## src/rtl/uart_rx_pkg.sv

```systemverilog
// Shared UART receive definitions: frame bit indices, prescale limits and the
// three-sample majority vote; also used by the start/parity/stop checkers.
package uart_rx_pkg;

  typedef logic [3:0] bit_idx_t;

  localparam bit_idx_t BIT_START      = 4'd0;
  localparam bit_idx_t BIT_PARITY     = 4'd9;
  localparam bit_idx_t BIT_STOP_PAR   = 4'd10;
  localparam bit_idx_t BIT_STOP_NOPAR = 4'd9;
  localparam bit_idx_t BIT_IDX_MAX    = 4'd15;

  localparam int PRESCALE_MIN       = 8;
  localparam int DEFAULT_PRESCALE_W = 6;

  function automatic logic maj3(input logic a, input logic b, input logic c);
    return (a & b) | (a & c) | (b & c);
  endfunction

endpackage

```

## src/rtl/rx_bit_sampler_if.sv

```systemverilog
// Signal bundle between the RX FSM (master) and the bit sampler (slave).
// Noise_Flag is present only when RX_NOISE_FLAG_EN is defined.
interface rx_bit_sampler_if import uart_rx_pkg::*; #(
  parameter int PRESCALE_W = DEFAULT_PRESCALE_W
);

  logic                  RX_IN;
  logic [PRESCALE_W-1:0] Prescale;
  logic                  Enable;
  logic                  RX_Sync;
  logic [PRESCALE_W-1:0] Edge_Count;
  bit_idx_t              Bit_Counts;
  logic                  Sampled_Bit;
  logic                  Sample_Valid;
`ifdef RX_NOISE_FLAG_EN
  logic                  Noise_Flag;
`endif

  modport master (
    output RX_IN, Prescale, Enable,
    input  RX_Sync, Edge_Count, Bit_Counts, Sampled_Bit, Sample_Valid
`ifdef RX_NOISE_FLAG_EN
    , input Noise_Flag
`endif
  );

  modport slave (
    input  RX_IN, Prescale, Enable,
    output RX_Sync, Edge_Count, Bit_Counts, Sampled_Bit, Sample_Valid
`ifdef RX_NOISE_FLAG_EN
    , output Noise_Flag
`endif
  );

endinterface

```

## src/rtl/rx_sync.sv

```systemverilog
// Two-flop synchroniser for the raw RX line, both stages resetting to idle-high.
// Latency 2 CLK; no flow control.
module rx_sync (
  input  logic CLK,
  input  logic RST,
  input  logic d,
  output logic q
);

  logic [1:0] stage_q;

  always_ff @(posedge CLK or negedge RST) begin
    if (!RST) stage_q <= 2'b11;
    else      stage_q <= {stage_q[0], d};
  end

  assign q = stage_q[1];

endmodule

```

## src/rtl/rx_bit_sampler.sv

```systemverilog
// UART RX bit sampler: synchronise, count edges/bits, majority-vote 3 mid-bit samples.
// Sample_Valid pulses 1 cycle after the vote edge; no backpressure. Option: RX_NOISE_FLAG_EN.
module rx_bit_sampler import uart_rx_pkg::*; #(
  parameter int PRESCALE_W = DEFAULT_PRESCALE_W
) (
  input logic             CLK,
  input logic             RST,
  rx_bit_sampler_if.slave bus
);

  localparam logic [PRESCALE_W-1:0] P_MIN = PRESCALE_W'(PRESCALE_MIN);
  localparam logic [PRESCALE_W-1:0] W_ONE = PRESCALE_W'(1);
  localparam logic [PRESCALE_W-1:0] W_TWO = PRESCALE_W'(2);

  logic                  rx_sync_q;
  logic                  enable_q;
  logic                  s0_q, s1_q;
  logic                  sampled_q, valid_q;
  logic [PRESCALE_W-1:0] p_q, p_new, p_eff, half, edge_cnt_q;
  bit_idx_t              bit_cnt_q;
  logic                  rise, at_s0, at_s1, at_vote, at_wrap, vote;
`ifdef RX_NOISE_FLAG_EN
  logic                  noise_q;
`endif

  rx_sync u_rx_sync (.CLK(CLK), .RST(RST), .d(bus.RX_IN), .q(rx_sync_q));

  // On the rising cycle the period is taken straight from Prescale so the
  // first bit already uses the new value.
  always_comb begin
    rise    = bus.Enable & ~enable_q;
    p_new   = (bus.Prescale < P_MIN) ? P_MIN : bus.Prescale;
    p_eff   = rise ? p_new : p_q;
    half    = p_eff >> 1;
    at_s0   = (edge_cnt_q == half - W_TWO);
    at_s1   = (edge_cnt_q == half - W_ONE);
    at_vote = (edge_cnt_q == half);
    at_wrap = (edge_cnt_q >= p_eff - W_ONE);
    vote    = maj3(s0_q, s1_q, rx_sync_q);
  end

  always_ff @(posedge CLK or negedge RST) begin
    if (!RST) begin
      enable_q   <= 1'b0;
      p_q        <= P_MIN;
      edge_cnt_q <= '0;
      bit_cnt_q  <= BIT_START;
      s0_q       <= 1'b1;
      s1_q       <= 1'b1;
      sampled_q  <= 1'b1;
      valid_q    <= 1'b0;
`ifdef RX_NOISE_FLAG_EN
      noise_q    <= 1'b0;
`endif
    end else begin
      enable_q <= bus.Enable;
      if (rise) p_q <= p_new;
      if (!bus.Enable) begin
        edge_cnt_q <= '0;
        bit_cnt_q  <= BIT_START;
        s0_q       <= 1'b1;
        s1_q       <= 1'b1;
        valid_q    <= 1'b0;
`ifdef RX_NOISE_FLAG_EN
        noise_q    <= 1'b0;
`endif
      end else begin
        if (at_wrap) begin
          edge_cnt_q <= '0;
          if (bit_cnt_q != BIT_IDX_MAX) bit_cnt_q <= bit_cnt_q + 4'd1;
        end else begin
          edge_cnt_q <= edge_cnt_q + W_ONE;
        end
        if (at_s0) s0_q <= rx_sync_q;
        if (at_s1) s1_q <= rx_sync_q;
        valid_q <= at_vote;
        if (at_vote) begin
          sampled_q <= vote;
`ifdef RX_NOISE_FLAG_EN
          noise_q   <= ~((s0_q == s1_q) && (s1_q == rx_sync_q));
`endif
        end
      end
    end
  end

  assign bus.RX_Sync      = rx_sync_q;
  assign bus.Edge_Count   = edge_cnt_q;
  assign bus.Bit_Counts   = bit_cnt_q;
  assign bus.Sampled_Bit  = sampled_q;
  assign bus.Sample_Valid = valid_q;
`ifdef RX_NOISE_FLAG_EN
  assign bus.Noise_Flag   = noise_q;
`endif

endmodule

```

## src/flat_wrapper.sv

```systemverilog
// flat-port wrapper written by rule: the top's interface ports become plain ports
module rx_bit_sampler_flat import uart_rx_pkg::*;
#(
  parameter int PRESCALE_W = DEFAULT_PRESCALE_W
)
  (CLK, RST, bus_RX_IN, bus_Prescale, bus_Enable, bus_RX_Sync, bus_Edge_Count, bus_Bit_Counts, bus_Sampled_Bit, bus_Sample_Valid);
  rx_bit_sampler_if #(.PRESCALE_W(PRESCALE_W)) bus_i ();
  input logic CLK;
  input logic RST;
  input wire logic [$bits(bus_i.RX_IN)-1:0] bus_RX_IN;
  input wire logic [$bits(bus_i.Prescale)-1:0] bus_Prescale;
  input wire logic [$bits(bus_i.Enable)-1:0] bus_Enable;
  output wire logic [$bits(bus_i.RX_Sync)-1:0] bus_RX_Sync;
  output wire logic [$bits(bus_i.Edge_Count)-1:0] bus_Edge_Count;
  output wire logic [$bits(bus_i.Bit_Counts)-1:0] bus_Bit_Counts;
  output wire logic [$bits(bus_i.Sampled_Bit)-1:0] bus_Sampled_Bit;
  output wire logic [$bits(bus_i.Sample_Valid)-1:0] bus_Sample_Valid;
  assign bus_i.RX_IN = bus_RX_IN;
  assign bus_i.Prescale = bus_Prescale;
  assign bus_i.Enable = bus_Enable;
  assign bus_RX_Sync = bus_i.RX_Sync;
  assign bus_Edge_Count = bus_i.Edge_Count;
  assign bus_Bit_Counts = bus_i.Bit_Counts;
  assign bus_Sampled_Bit = bus_i.Sampled_Bit;
  assign bus_Sample_Valid = bus_i.Sample_Valid;
  rx_bit_sampler #(.PRESCALE_W(PRESCALE_W)) u_core (.CLK(CLK), .RST(RST), .bus(bus_i));
endmodule
```

## config.mk

```make
export PLATFORM = asap7
export DESIGN_NAME = rx_bit_sampler_flat
export DESIGN_NICKNAME = d
export VERILOG_FILES = /design/src/rtl/uart_rx_pkg.sv /design/src/rtl/rx_bit_sampler_if.sv /design/src/rtl/rx_sync.sv /design/src/rtl/rx_bit_sampler.sv /design/src/flat_wrapper.sv
export SDC_FILE = /design/constraint.sdc
export NUM_CORES = 1
export LEC_CHECK = 0
export BUFFER_PORTS_ARGS = -buffer_cell BUFx2_ASAP7_75t_R
export CAP_MARGIN = 10
export CORE_MARGIN = 3
export CORE_UTILIZATION = 50
export CORNER = TC
export CTS_BUF_LIST = BUFx2_ASAP7_75t_R BUFx4_ASAP7_75t_R BUFx8_ASAP7_75t_R
export CTS_CLUSTER_DIAMETER = 5
export CTS_CLUSTER_SIZE = 8
export DETAILED_ROUTE_END_ITERATION = 10
export PLACE_DENSITY_LB_ADDON = 0.08
export SETUP_SLACK_MARGIN = 50.0
export SYNTH_ARGS = -nofsm -noshare
export SYNTH_HDL_FRONTEND = slang
export SYNTH_HIERARCHICAL = 1
export SYNTH_MINIMUM_KEEP_SIZE = 0
export SYNTH_SLANG_ARGS = --single-unit
```

## constraint.sdc

```tcl
# times in ps, capacitances in fF
create_clock -name CLK -period 825 [get_ports CLK]
set_input_delay 82.5 -clock CLK [delete_from_list [all_inputs] [get_ports CLK]]
set_output_delay 82.5 -clock CLK [all_outputs]
set_load 2 [all_outputs]
```

## asap7_excerpts/config.mk

```make
# From asap7/config.mk (excerpt)
# The design's config.mk overrides what is set with ?=.
export DONT_USE_CELLS          = *x1p*_ASAP7* *xp*_ASAP7*
export DONT_USE_CELLS          += SDF* ICG*
export PLACE_DENSITY ?= 0.60
export MIN_ROUTING_LAYER       ?= M2
export MIN_CLK_ROUTING_LAYER   ?= M4
export MAX_ROUTING_LAYER       ?= M7
```

## asap7_excerpts/tech.lef

```lef
# From asap7/lef/asap7_tech_1x_201209.lef (excerpt)
LAYER M1
  TYPE ROUTING ;
  DIRECTION VERTICAL ;
  PITCH 0.036 ;
  WIDTH 0.018 ;
END M1
LAYER M2
  TYPE ROUTING ;
  DIRECTION HORIZONTAL ;
  WIDTH 0.018 ;
  PITCH 0.045 0.036 ;
END M2
LAYER M3
  TYPE ROUTING ;
  DIRECTION VERTICAL ;
  PITCH 0.036 ;
  WIDTH 0.018 ;
END M3
LAYER M4
  TYPE ROUTING ;
  DIRECTION HORIZONTAL ;
  PITCH 0.048 ;
  WIDTH 0.024 ;
END M4
LAYER M5
  TYPE ROUTING ;
  DIRECTION VERTICAL ;
  PITCH 0.048 ;
  WIDTH 0.024 ;
END M5
LAYER M6
  TYPE ROUTING ;
  DIRECTION HORIZONTAL ;
  PITCH 0.064 ;
  WIDTH 0.032 ;
END M6
LAYER M7
  TYPE ROUTING ;
  DIRECTION VERTICAL ;
  PITCH 0.064 ;
  WIDTH 0.032 ;
  TYPE ROUTING ;
  DIRECTION VERTICAL ;
END M7
# From asap7/lef/asap7sc7p5t_28_R_1x_220121a.lef (excerpt)
SITE asap7sc7p5t
  CLASS CORE ;
  SIZE 0.054 BY 0.270 ;
END asap7sc7p5t
```

## asap7_excerpts/setRC.tcl

```tcl
# From asap7/setRC.tcl (excerpt)
# kohm/um and fF/um, for estimates until the routed wires are extracted.
set_layer_rc -layer M2 -resistance 4.62311E-02 -capacitance 1.84542E-01
set_layer_rc -layer M3 -resistance 3.63251E-02 -capacitance 1.53955E-01
set_layer_rc -layer M4 -resistance 2.03083E-02 -capacitance 1.89434E-01
set_layer_rc -layer M5 -resistance 1.93005E-02 -capacitance 1.71593E-01
set_layer_rc -layer M6 -resistance 1.18619E-02 -capacitance 1.76146E-01
set_layer_rc -layer M7 -resistance 1.25311E-02 -capacitance 1.47030E-01
set_wire_rc -signal -resistance 3.23151E-02 -capacitance 1.73323E-01
set_wire_rc -clock -resistance 5.13971E-02 -capacitance 1.44549E-01
```

## asap7_excerpts/cells.lib

```liberty
/* Parts of the Liberty data used for synthesis and timing (excerpt, values as in the source).
   Cells: for some kinds of gate, the type with the most instances after synthesis of the first run.
   It also covers part of the worst setup path after synthesis of the first run. Delay tables are
   given for some arcs of that path. Of an arc's conditions, only those that set its delay on the
   path are kept. The other tables are samples, cut to their first index points. Units and nominal
   conditions, the same in each file, are given once. Everything else is left out. */
/* asap7/lib/NLDM/asap7sc7p5t_AO_RVT_TT_nldm_211120.lib.gz */
library (asap7sc7p5t_AO_RVT_TT_nldm_211120) {
  delay_model : table_lookup;
  capacitive_load_unit (1,ff);
  leakage_power_unit : "1pW";
  time_unit : "1ps";
  voltage_unit : "1V";
  nom_temperature : 25;
  nom_voltage : 0.7;
  operating_conditions (PVT_0P7V_25C) {
    process : 1;
    temperature : 25;
    voltage : 0.7;
  }
  lu_table_template (delay_template_7x7_x1) {
    variable_1 : input_net_transition;
    variable_2 : total_output_net_capacitance;
  }
  cell (AO21x1_ASAP7_75t_R) {
    area : 0.08748;
    leakage_power () {
      value : 121.333;
    }
    pin (Y) {
      direction : output;
      function : "(A1 * A2) + (B)";
    }
    pin (A1) {
      direction : input;
      capacitance : 0.556025;
    }
    pin (A2) {
      direction : input;
      capacitance : 0.57002;
    }
    pin (B) {
      direction : input;
      capacitance : 0.570737;
    }
  }
  cell (AO22x2_ASAP7_75t_R) {
    area : 0.1458;
    pin (Y) {
      direction : output;
      function : "(A1 * A2) + (B1 * B2)";
      timing () {
        related_pin : "B1";
        timing_sense : positive_unate;
        timing_type : combinational;
        when : "(!A1 * A2 * B2)";
        cell_fall (delay_template_7x7_x1) {
          index_1 ("5, 10, 20, 40, 80, 160, 320");
          index_2 ("1.44, 2.88, 5.76, 11.52, 23.04, 46.08, 92.16");
          values ( \
            "26.075, 29.6046, 35.3945, 45.5473, 64.6496, 102.234, 177.153", \
            "27.6212, 31.1223, 36.8891, 47.0587, 66.1307, 103.716, 178.652", \
            "30.5679, 34.0833, 39.8921, 50.0502, 69.1624, 106.754, 181.677", \
            "37.2346, 40.7668, 46.4842, 56.6535, 75.8342, 113.368, 188.313", \
            "47.1087, 50.7805, 56.744, 67.0725, 86.2154, 123.825, 198.741", \
            "60.7316, 64.7755, 71.0233, 81.4097, 100.723, 138.477, 213.394", \
            "79.4971, 84.0362, 90.7997, 101.474, 120.797, 158.448, 233.59" \
          );
        }
      }
    }
    pin (A1) {
      direction : input;
      capacitance : 0.510194;
    }
    pin (A2) {
      direction : input;
      capacitance : 0.558678;
    }
    pin (B1) {
      direction : input;
      capacitance : 0.546109;
    }
    pin (B2) {
      direction : input;
      capacitance : 0.584891;
    }
  }
}
/* asap7/lib/NLDM/asap7sc7p5t_INVBUF_RVT_TT_nldm_220122.lib.gz */
library (asap7sc7p5t_INVBUF_RVT_TT_nldm_211120) {
  cell (INVx1_ASAP7_75t_R) {
    area : 0.04374;
    leakage_power () {
      value : 51.1588;
    }
    pin (Y) {
      direction : output;
      function : "!A";
    }
    pin (A) {
      direction : input;
      capacitance : 0.619928;
    }
  }
}
/* asap7/lib/NLDM/asap7sc7p5t_SEQ_RVT_TT_nldm_220123.lib */
library (asap7sc7p5t_SEQ_RVT_TT_nldm_220123) {
  power_lut_template (passive_power_template_7x1) {
    variable_1 : input_transition_time;
  }
  cell (DFFASRHQNx1_ASAP7_75t_R) {
    area : 0.37908;
    leakage_power () {
      value : 288.555;
    }
    pin (QN) {
      direction : output;
      function : "IQN";
    }
    pin (CLK) {
      direction : input;
      capacitance : 0.462899;
      internal_power () {
        when : "(!D * !RESETN * !SETN * !QN)";
        rise_power (passive_power_template_7x1) {
          index_1 ("5, 10");
          values ( \
            "0.267014, 0.264108" \
          );
        }
      }
    }
    pin (D) {
      direction : input;
      capacitance : 0.561679;
    }
    pin (RESETN) {
      direction : input;
      capacitance : 0.73979;
    }
    pin (SETN) {
      direction : input;
      capacitance : 1.07945;
    }
    ff (IQN,IQNN) {
      clear : "!SETN";
      clocked_on : "CLK";
      next_state : "!D";
      preset : "!RESETN";
    }
  }
}
/* asap7/lib/NLDM/asap7sc7p5t_SIMPLE_RVT_TT_nldm_211120.lib.gz */
library (asap7sc7p5t_SIMPLE_RVT_TT_nldm_211120) {
  lu_table_template (delay_template_7x7_x1) {
    variable_1 : input_net_transition;
    variable_2 : total_output_net_capacitance;
  }
  cell (AND3x1_ASAP7_75t_R) {
    area : 0.08748;
    leakage_power () {
      value : 100.76;
    }
    pin (Y) {
      direction : output;
      function : "(A * B * C)";
    }
    pin (A) {
      direction : input;
      capacitance : 0.589755;
    }
    pin (B) {
      direction : input;
      capacitance : 0.553015;
    }
    pin (C) {
      direction : input;
      capacitance : 0.55229;
    }
  }
  cell (AND3x2_ASAP7_75t_R) {
    area : 0.10206;
    pin (Y) {
      direction : output;
      function : "(A * B * C)";
      timing () {
        related_pin : "A";
        timing_sense : positive_unate;
        timing_type : combinational;
        cell_rise (delay_template_7x7_x1) {
          index_1 ("5, 10, 20, 40, 80, 160, 320");
          index_2 ("1.44, 2.88, 5.76, 11.52, 23.04, 46.08, 92.16");
          values ( \
            "26.8962, 31.1326, 38.1513, 50.4674, 73.7092, 119.483, 210.722", \
            "28.2226, 32.5626, 39.611, 51.8235, 75.1165, 120.817, 212.08", \
            "31.0709, 35.2807, 42.2934, 54.6271, 77.883, 123.658, 214.906", \
            "36.7671, 40.9843, 48.0089, 60.3513, 83.6053, 129.39, 220.644", \
            "45.1883, 49.5315, 56.6829, 69.2757, 92.564, 138.364, 229.634", \
            "56.9629, 61.4955, 68.6045, 81.1949, 104.723, 150.466, 242.074", \
            "72.672, 77.6638, 85.2566, 97.9025, 121.205, 167.017, 258.846" \
          );
        }
      }
    }
    pin (A) {
      direction : input;
      capacitance : 0.590458;
    }
    pin (B) {
      direction : input;
      capacitance : 0.550805;
    }
    pin (C) {
      direction : input;
      capacitance : 0.584114;
    }
  }
  cell (NAND2x1_ASAP7_75t_R) {
    area : 0.08748;
    leakage_power () {
      value : 91.2355;
    }
    pin (Y) {
      direction : output;
      function : "(!A) + (!B)";
    }
    pin (A) {
      direction : input;
      capacitance : 0.990183;
    }
    pin (B) {
      direction : input;
      capacitance : 0.990331;
    }
  }
  cell (OR3x1_ASAP7_75t_R) {
    area : 0.08748;
    pin (Y) {
      direction : output;
      function : "(A) + (B) + (C)";
      timing () {
        related_pin : "C";
        timing_sense : positive_unate;
        timing_type : combinational;
        cell_fall (delay_template_7x7_x1) {
          index_1 ("5, 10, 20, 40, 80, 160, 320");
          index_2 ("0.72, 1.44, 2.88, 5.76, 11.52, 23.04, 46.08");
          values ( \
            "27.9606, 31.5357, 37.4773, 47.77, 66.8839, 104.335, 178.991", \
            "29.074, 32.6708, 38.621, 48.8835, 68.0187, 105.477, 180.134", \
            "31.1625, 34.7543, 40.6799, 50.9759, 70.111, 107.56, 182.219", \
            "34.8504, 38.4776, 44.4442, 54.7112, 73.8859, 111.315, 185.969", \
            "40.131, 43.9123, 50.0861, 60.5315, 79.814, 117.305, 191.944", \
            "47.9471, 51.9898, 58.5046, 69.3361, 88.8213, 126.511, 201.259", \
            "60.1479, 64.6324, 71.6151, 82.9485, 102.859, 140.383, 215.225" \
          );
        }
      }
    }
    pin (A) {
      direction : input;
      capacitance : 0.591509;
    }
    pin (B) {
      direction : input;
      capacitance : 0.553062;
    }
    pin (C) {
      direction : input;
      capacitance : 0.553348;
    }
  }
}
```

---- Yosys cells after proc, flatten, opt, wreduce, memory -nomap -nowiden ----
Cells that the tools add are included.
word-level totals
  register bits ........................... 23
  logic and storage cells ................. 45
operators by class
  add/sub/neg operators ................... 5
  reductions and logical operators ........ 2
  equality and inequality tests ........... 8
  $lt $le $gt $ge ......................... 2
  muxes and demuxes ....................... 12
  bitwise operators ....................... 7
operators with widths
  operator               number
  $mux W6                4
  $eq A6 B6 Y1           2
  $mux W4                3
  $ne A2 B1 Y1 const B   4
  $add A6 B1 Y6 const B  1
  $eq A6 B5 Y1           1
  $ge A6 B6 Y1           1
  $lt A6 B4 Y1 const B   1
  $sub A5 B1 Y6 const B  1
  $sub A5 B2 Y6 const B  1
  $sub A6 B1 Y6 const B  1
  $mux W1                5
  $add A4 B1 Y4 const B  1
  $and A1 B1 Y1          4
  $ne A4 B4 Y1 const B   1
  $reduce_and A2 Y1      2
  $or A1 B1 Y1           2
  $not A1 Y1             1

---- Depth between registers and ports, before layout ----
Gate-level depths: netlist of the first run.
  depth in word-level cells ............... 7
  mapped depth ............................ 9
  depth with buffers taken out ............ 8

---- Modules after synthesis ----
Netlist of the first run, hierarchy kept.
modules (own cells, without submodules)
  module          area an instance (um^2)  cells an instance  instances
  rx_bit_sampler  27.731                   208                1
  rx_sync         0.948                    5                  1

---- Worst setup path after synthesis of the first run ----
No wires, ideal clock.
  path type ............................... input to register
  from .................................... in bus_Prescale[3]
  to ...................................... reg u_core.edge_cnt_q[2] (netlist: u_core/bus.Edge_Count[2])
  path slack .............................. 425.6 ps
  data required time ...................... 804.1 ps
  path buffers ............................ 2
  stages on the path ...................... 9
  data arrival time ....................... 378.5 ps
  cells stage by stage .................... OR3x1 BUFx6f AO22x2 BUFx6f OR3x2 OR4x1 OA211x2 AOI21x1 AND3x2
on the way
  cells in the longest elaborated chain, start to end .. 7
RTL lines
  item                  RTL line              source
  start, declared       flat_wrapper.sv:11    input wire logic [$bits(bus_i.Prescale)-1:0] bus_Prescale;
  $lt A6 B4 Y1          rx_bit_sampler.sv:32  p_new = (bus.Prescale < P_MIN) ? P_MIN : bus.Prescale;
  $mux W6               rx_bit_sampler.sv:32
  $mux W6               rx_bit_sampler.sv:33  p_eff = rise ? p_new : p_q;
  via u_core.p_eff[2]   rx_bit_sampler.sv:19  logic [PRESCALE_W-1:0] p_q, p_new, p_eff, half, edge_cnt_q;
  $sub A6 B1 Y6         rx_bit_sampler.sv:38  at_wrap = (edge_cnt_q >= p_eff - W_ONE);
  $ge A6 B6 Y1          rx_bit_sampler.sv:38
  $mux W6               rx_bit_sampler.sv:68  if (at_wrap) begin
  $mux W6               rx_bit_sampler.sv:58  if (!bus.Enable) begin
  end signal, assigned  rx_bit_sampler.sv:72  edge_cnt_q <= edge_cnt_q + W_ONE;
  end, declared         rx_bit_sampler.sv:19
The timed path passes the listed nets, and every way through them passes these cells.
A chain may end at the register's enable or synchronous reset.

---- Worst setup path after layout of the first run ----
  from .................................... reg u_core.enable_q
  to ...................................... reg u_core.edge_cnt_q[3] (netlist: u_core/bus.Edge_Count[3])
on the way
  cells in the longest elaborated chain, start to end .. 7
RTL lines
  item                    RTL line              source
  start, declared         rx_bit_sampler.sv:16  logic enable_q;
  start signal, assigned  rx_bit_sampler.sv:56  enable_q <= bus.Enable;
  $not A1 Y1              rx_bit_sampler.sv:31  rise = bus.Enable & ~enable_q;
  $and A1 B1 Y1           rx_bit_sampler.sv:31
  $mux W6                 rx_bit_sampler.sv:33
  via u_core.p_eff[3]     rx_bit_sampler.sv:19
  $sub A6 B1 Y6           rx_bit_sampler.sv:38
  $ge A6 B6 Y1            rx_bit_sampler.sv:38
  $mux W6                 rx_bit_sampler.sv:68
  $mux W6                 rx_bit_sampler.sv:58
The timed path passes the listed nets, and every way through them passes these cells.

---- Use of the excerpt's cells after synthesis of the first run ----
cells by type
  library cell                   number  total area (um^2)
  DFFASRHQNx1                    23      8.719
  INVx1                          20      0.875
  AND3x1                         12      1.050
  AO21x1                         12      1.050
  NAND2x1                        11      0.962
  OR3x1                          10      0.875
  AND3x2                         3       0.306
  AO22x2                         1       0.146
  types not in the excerpt (37)  121     14.697
  total                          213     28.679

---- Slew, load and delay along the worst setup path after synthesis of the first run ----
No wires, ideal clock.
launch
  path type ............................... input to register
  arrival at the input port ............... 82.5 ps
arc by arc
  library cell  pins   edge in and out  slew at the input (ps)  load (fF)  cell delay (ps)  output arrival (ps)
  OR3x1         C->Y   fall->fall       0.0                     1.20       29.2             111.7
  BUFx6f        A->Y   fall->fall       15.3                    5.31       21.5             133.2
  AO22x2        B1->Y  fall->fall       10.8                    1.20       27.3             160.5
  BUFx6f        A->Y   fall->fall       10.9                    4.98       19.6             180.1
  OR3x2         B->Y   fall->fall       10.4                    3.19       40.4             220.5
  OR4x1         D->Y   fall->fall       20.7                    0.40       37.8             258.3
  OA211x2       C->Y   fall->fall       11.7                    3.52       44.8             303.1
  AOI21x1       A2->Y  fall->rise       22.6                    6.32       36.8             339.9
  AND3x2        A->Y   rise->rise       61.1                    0.56       38.6             378.5
end of the path
  data arrival time ....................... 378.5 ps
  data required time ...................... 804.1 ps
  path slack .............................. 425.6 ps

==> summary.txt, run 1 <==
Largest net degree at the start of global routing - 24
CTS tree - done
Critical path type - reg -> reg
Proportion of layout cells with a drive suffix above 1 - 0.368
P&R area growth vs syn - 11.4%
Root buf cell - BUFx2
Switch share - 0.403
Fin. Hold Viols - 0
Min-delay worst type - in -> reg
Worst endpoint required time - 859 ps
Post-Route WL - 577 um
Share of power burned in registers - 0.381
Worst Tran Pin Value - 140 ps
Maximum fanout along the worst path - 14
Setup crit end kind - flip-flop
Post-DP HPWL - 468 um
Status - complete, no violations
Share of the synthesized area in the top cell type - 0.304
Post-route ant nets - 0
Num ports - 23
Largest area contributor in the netlist - DFFASRHQNx1
Max Cap Viol - 0
Yosys cell types - 45
Grt total ovfl - 0
Final Cycle Share - 0.561
Die ar. - 184 um2
Synth warnings - 34
Core area - 54.7 um2
Fmax - 2160 MHz
GPL Wtd Cong - 0.547
Power share of the combinational group - 0.441
Final setup violation count - 0
Post-CTS Resized - 0
Initial Util - 0.524
Slew Limit Fails - 0
Clk buf depth - 2
Net load switching power - 0.0336 mW
#FFs+latches synth - 23
Rel. slew slack - 0.562
Top post-synthesis cells by area - DFFASRHQNx1 (30%), AO211x2 (4.1%), AND3x1 (3.7%)
Die height - 13.6 um
Mapped Area - 28.7 um2
Wire per inst - 1.92 um
CTS Sinks - 23
Nets - 258
Highest metal used - M5
WL M2 - 242 um
Gate Count Post-Synth - 213
CTS buffer count - 3
Syn_area_per_cell - 0.135 um2
DR iter-0 viols - 71
Cell Rows - 27
Hold_buf cts - 0
GR Util All Layers - 0.0385
Int Pwr - 0.0498 mW
RSZ-0062 raised after global routing - false
Via/cell ratio - 6.65
M3 wire len - 274 um
Drt drc - 0
Fillcell total - 318
Die W - 13.6 um
First-pass GRT wire length - 928 um
WL M4 - 42 um
H-tree lvl count - 1
Vias after detailed routing - 2003
Setup crit start kind - flip-flop
Post-layout min period - 463 ps
TritonRoute pass-1 iters - 2
PwrDens - 2610 nW/um2
Skew final - 5.31 ps
Setup TNS Final - 0 ps
Clock power share - 0.178
Number of global-route vias before repair - 1887
Later-pin clock latency in the skew report - 49 ps
Buffers on Ports - 22
IR drop worst, VDD - 642 uV
Worst Path Arrival - 497 ps
Diode count - 0
Post-CTS setup buffers - 0
Clock slew at reported path FFs - 40 ps
Sequential area share after synthesis - 0.304
Fin Hold WS - 25.9 ps
LEAKAGE - 22.2 nW
## state kept, by name (all words and copies together), names as in the netlist
name,count
u_core/bus.Edge_Count,6
u_core/s1_q,1
u_core/s0_q,1
u_core/u_rx_sync/stage_q,2
u_core/bus.Bit_Counts,4
u_core/p_q,6
u_core/bus.Sampled_Bit,1
u_core/bus.Sample_Valid,1
u_core/enable_q,1
## per-layer routing
layer,global-route usage,up-vias
M4,0.0146,15
M5,0.00862,0
M7,0,-
M2,0.0853,1129
M6,0,0
M3,0.0772,57
M1,-,802
## cells in the final DEF, fill, tap and decap left out, types with 2 or more instances in the layout
| cell | n |
|---|---|
| OR4x1 | 3 |
| INVx3 | 3 |
| AND3x2 | 3 |
| AND3x1 | 12 |
| DFFASRHQNx1 | 23 |
| AND2x2 | 9 |
| TIEHIx1 | 23 |
| OA31x2 | 3 |
| BUFx2 | 26 |
| OR3x1 | 10 |
| AND4x1 | 3 |
| NAND3x1 | 4 |
| NOR2x1 | 9 |
| OA211x2 | 8 |
| OA21x2 | 10 |
| AOI211x1 | 5 |
| XNOR2x2 | 5 |
| AND5x1 | 3 |
| NAND2x1 | 11 |
| AND2x4 | 2 |
| AOI21x1 | 6 |
| OAI21x1 | 6 |
| AO21x1 | 12 |
| OR2x2 | 4 |
| AO31x2 | 3 |
| INVx1 | 20 |
| AO211x2 | 5 |
## cell usage after synthesis (all sizes together)
master / instances
OA22: 1
AO22: 2
AND5: 3
AOI22: 1
OR3: 11
MAJ: 1
BUF: 13
AO211: 5
DFFASRHQN: 23
XOR2: 1
AOI21: 6
AO32: 1
AO31: 3
XNOR2: 5
OA31: 3
OR2: 5
AND2: 11
AND3: 15
OR4: 3
NAND2: 11
AND4: 4
OR5: 1
AO21: 13
OA33: 1
NOR2: 9
AOI211: 5
INV: 24
OA211: 8
NAND3: 4
OAI22: 1
OAI21: 6
NOR3: 1
OA21: 10
TIEHI: 2
## cells by family (layout without fill, tap and decap cells)
logic type | Yosys count | after routing | synth area share
AO/OA/AOI/OAI | 66 | 66 | 0.310
XOR/XNOR | 6 | 6 | 0.0336
adder cells (fa/ha/maj) | 1 | 1 | 0.00458
buffers and inverters | 37 | 50 | 0.0793
flip-flops | 23 | 23 | 0.304
other | 2 | 23 | 0.00305
AND/OR/NAND/NOR | 78 | 78 | 0.266
## power groups by stage
stage | Sequential [mW] | Clock (mW) | Combinational (mW)
2_1_floorplan | 0.0313 | 0 | 0.0326
3_3_place_gp | 0.0327 | 0 | 0.0370
3_5_place_dp | 0.0327 | 0 | 0.0370
4_1_cts | 0.0318 | 0.0155 | 0.0370
5_1_grt | 0.0321 | 0.0163 | 0.0388
6_report | 0.0318 | 0.0149 | 0.0368
## through the flow
stage / power, mW / instance area [um2] / utilization / std cells / setup WS, ps
final: 0.0835 / 31.9 / 0.584 / 301 / 362
after floorplan: 0.0639 / 29.6 / - / 234 / 426
after detailed placement: 0.0697 / 31.7 / 0.578 / 297 / 342
after CTS: 0.0843 / 31.9 / 0.584 / 301 / 363
after global placement: 0.0697 / 31.7 / 0.578 / 297 / 346
after global routing: 0.0873 / 31.9 / 0.584 / 301 / 343
## worst max-delay path, cell delays in order, from the launching register on
cell and delay (ps):
DFFASRHQNx1 97, NAND2x1 73, AO22x1 52, INVx3 15, OR3x2 42, OR4x1 38, OA211x2 45, AOI21x1 41
AND3x2 41
## worst paths after layout
check                                             from                     endpoint  slack (ps)  depth (start not counted)
min reg2reg                u_core/u_rx_sync/stage_q[0]  u_core/u_rx_sync/stage_q[1]          49                          1
max                                    u_core/enable_q     u_core/bus.Edge_Count[3]         362                          8
min in group asynchronous                          RST     u_core/bus.Edge_Count[1]          42                          1
max in group asynchronous                          RST                u_core/p_q[3]         725                          1
min                                          bus_RX_IN  u_core/u_rx_sync/stage_q[0]          26                          1
max reg2reg                            u_core/enable_q     u_core/bus.Edge_Count[3]         362                          8
## cell type report
cell class | count | area, um2 | share of cell area
sequential | 23 | 8.72 | 0.273
tie | 23 | 1.01 | 0.0315
inverter | 24 | 1.15 | 0.0361
tap | 54 | 1.57 | 0.0493
clock buffer | 4 | 0.292 | 0.00913
timing repair buffer | 22 | 1.60 | 0.0502
multi-input combinational | 151 | 17.6 | 0.551
No activity file was read; power rests on OpenSTA's default activity.
==> run 2, diff against run 1 <==
clock period = 480 ps   (was 825 ps; I/O delays follow)
==> run 2 against run 1 <==
Sequential power up 70%. Flip-flop and latch count is the same. Routed wire length is 0.35% higher. Combinational power rose by 75%. Largest power group unchanged. Fmax rose by 14%. Hold slack worse by 20 ps. Non-clock buffer count rose by 6. Largest cell class unchanged. Design area is 1.6% higher. First-iteration DRC count rose by 31%. Die area unchanged. Sequential share of layout area is 0.42 points lower. Global-route usage is essentially flat.
==> summary.txt, run 2 (synthesized netlist as in run 1, its figures left out) <==
CP peak stage delay - 63 ps (-33 ps)
LEAKAGE - 22.9 nW (+3.1%)
Maximum fanout along the worst path - 10 (-4)
Nets - 264 (+2.3%)
Post-layout min period - 406 ps (-56.4 ps)
Initial Util - 0.524 (unchanged)
Final setup violation count - 0 (unchanged)
Int Pwr - 0.0849 mW (+70%)
Share of power burned in registers - 0.376 (-0.005)
Post-route ant nets - 0 (unchanged)
Final Cycle Share - 0.847 (+0.286)
Setup WS pre-CTS - 57.1 ps (-285 ps)
Largest net degree at the start of global routing - 24 (unchanged)
Die W - 13.6 um (unchanged)
Bufs and invs on worst path - 1 (unchanged)
Rel. slew slack - 0.642 (+0.0805)
Post-DP HPWL - 469 um (+0.19%)
Number of global-route vias before repair - 1848 (-2.1%)
Fin. Hold Viols - 0 (unchanged)
Grt total ovfl - 0 (unchanged)
IR drop worst, VDD - 1130 uV (+75%)
CTS buffer count - 3 (unchanged)
Drt drc - 0 (unchanged)
Status - complete, no violations
Clock slew at reported path FFs - 42 ps (+3 ps)
Reg2reg setup slack - 74 ps (-289 ps)
Diode count - 0 (unchanged)
Proportion of layout cells with a drive suffix above 1 - 0.383 (+0.0150)
Setup TNS Final - 0 ps (unchanged)
Power share of the combinational group - 0.448 (+0.007)
FF+latch area - 8.72 um2 (unchanged)
P&R area growth vs syn - 13.1%
Dominant delay contributor by cell family on the critical path - compound AO/OA/AOI/OAI gates
Wire per inst - 1.89 um (-1.6%)
Later-pin clock latency in the skew report - 50 ps (about the same)
Die height - 13.6 um (unchanged)
Final Core Density - 0.593 (+0.00906)
Most frequent cells in the layout - BUFx2 (26), DFFASRHQNx1 (23), TIEHIx1 (23)
Via/cell ratio - 6.62 (-0.58%)
Crit path top cell by count - OA211x2
RSZ-0062 raised after global routing - false
Vias after detailed routing - 2031 (+1.4%)
Most common library cell in the layout ignoring fill and taps - BUFx2
Setup crit end kind - flip-flop
Buffers on Ports - 22 (unchanged)
Multi-input gate area - 17.6 um2 (unchanged)
Min-delay worst type - in -> async
Slew Limit Fails - 0 (unchanged)
Critical path type - reg -> reg
Clock power share - 0.176 (-0.002)
Num ports - 23 (unchanged)
Worst Tran Pin Value - 114 ps (-25.8 ps)
R2R Path End - u_core/bus.Edge_Count[4]
H-tree lvl count - 1 (unchanged)
CTS Sinks - 23 (unchanged)
Fillcell total - 315 (-0.94%)
Slowest library cell on the worst path - DFFASRHQNx1
Worst setup margin - 73.7 ps (-289 ps)
Root buf cell - BUFx2
DR iter-0 viols - 93 (+31%)
Die ar. - 184 um2 (unchanged)
GPL Wtd Cong - 0.548 (about the same)
Max Cap Viol - 0 (unchanged)
Crit path cell chain - BUFx3 -> OA211x2 -> AO21x1 -> OR3x2 -> OR4x1 -> OA211x2 -> AOI21x1 -> AND3x2
GR Util All Layers - 0.0387 (+0.000152)
First-pass GRT wire length - 919 um (-0.97%)
Setup crit start kind - flip-flop
TritonRoute pass-1 iters - 3 (+1)
Clk buf depth - 2 (unchanged)
CTS tree - done
Switch share - 0.410 (+0.00709)
Fmax - 2460 MHz (+14%)
Skew final - 5.23 ps (-0.0803 ps)
R2R Path Start - u_core/enable_q
Reg2reg path depth - 8 (unchanged)
Worst endpoint required time - 514 ps (-345 ps)
Cell Rows - 27 (unchanged)
Worst Path Arrival - 440 ps (-57 ps)
Core area - 54.7 um2 (unchanged)
Net load switching power - 0.0589 mW (+75%)
PwrDens - 4430 nW/um2 (+70%)
Post-Route WL - 579 um (+0.35%)
run 2: cell count changes in the layout (fill, tap and decap cells not counted), sizes merged:
cell / previous run / this run
BUF: 26 / 31
INV: 24 / 25
run 2: metrics by stage:
step / hold WS [ps] / instances / power, mW / area (um2)
6_report: 6.44 / 307 / 0.144 / 32.4
5_1_grt: 3.42 / 307 / 0.150 / 32.4
4_1_cts: 6.07 / 304 / 0.144 / 32.2
3_5_place_dp: 52.2 / 299 / 0.120 / 31.8
3_3_place_gp: 52.2 / 299 / 0.120 / 31.8
2_1_floorplan: 21.3 / 234 / 0.110 / 29.6
run 2: layer usage:
metal  GRT usage  up-vias  wire length [um]
M6             0        0                 0
M2        0.0855     1125               230
M3        0.0758       79               282
M4        0.0183       13                51
M5       0.00752        0                14
M1             -      814                 -
M7             0        -                 0
run 2: power by group through the flow:
stage	logic [mW]	registers, mW	clock network [mW]
after detailed placement	0.0637	0.0560	0
after floorplan	0.0561	0.0538	0
final	0.0644	0.0541	0.0254
after global routing	0.0679	0.0546	0.0275
after CTS	0.0639	0.0545	0.0260
after global placement	0.0636	0.0560	0
run 2: layout make-up:
cell class,count,share of cell area
clock buffer,3,0.00674
multi-input combinational,151,0.542
tie,23,0.0310
inverter,24,0.0355
sequential,23,0.269
clock inverter,1,0.00180
timing repair buffer,28,0.0652
tap,54,0.0485
run 2: worst max-delay path by stage:
stage | slack [ps] | start | cells after the start | to
after floorplan | 100 | u_core/enable_q | 8 | u_core/bus.Edge_Count[2]
after detailed placement | 57 | u_core/enable_q | 7 | u_core/bus.Edge_Count[4]
after global routing | 63 | u_core/enable_q | 9 | u_core/bus.Edge_Count[3]
final | 74 | u_core/enable_q | 8 | u_core/bus.Edge_Count[4]
after CTS | 51 | u_core/enable_q | 7 | u_core/bus.Edge_Count[4]
after global placement | 63 | u_core/enable_q | 7 | u_core/bus.Edge_Count[4]
run 2: repair_timing:
action                                  in CTS  in global routing
endpoints found under the setup margin       0                  6
hold buffers                                 1                  0
gates resized for setup                      0                  0
endpoints found under the hold margin        1                  0
setup buffers                                0                  3
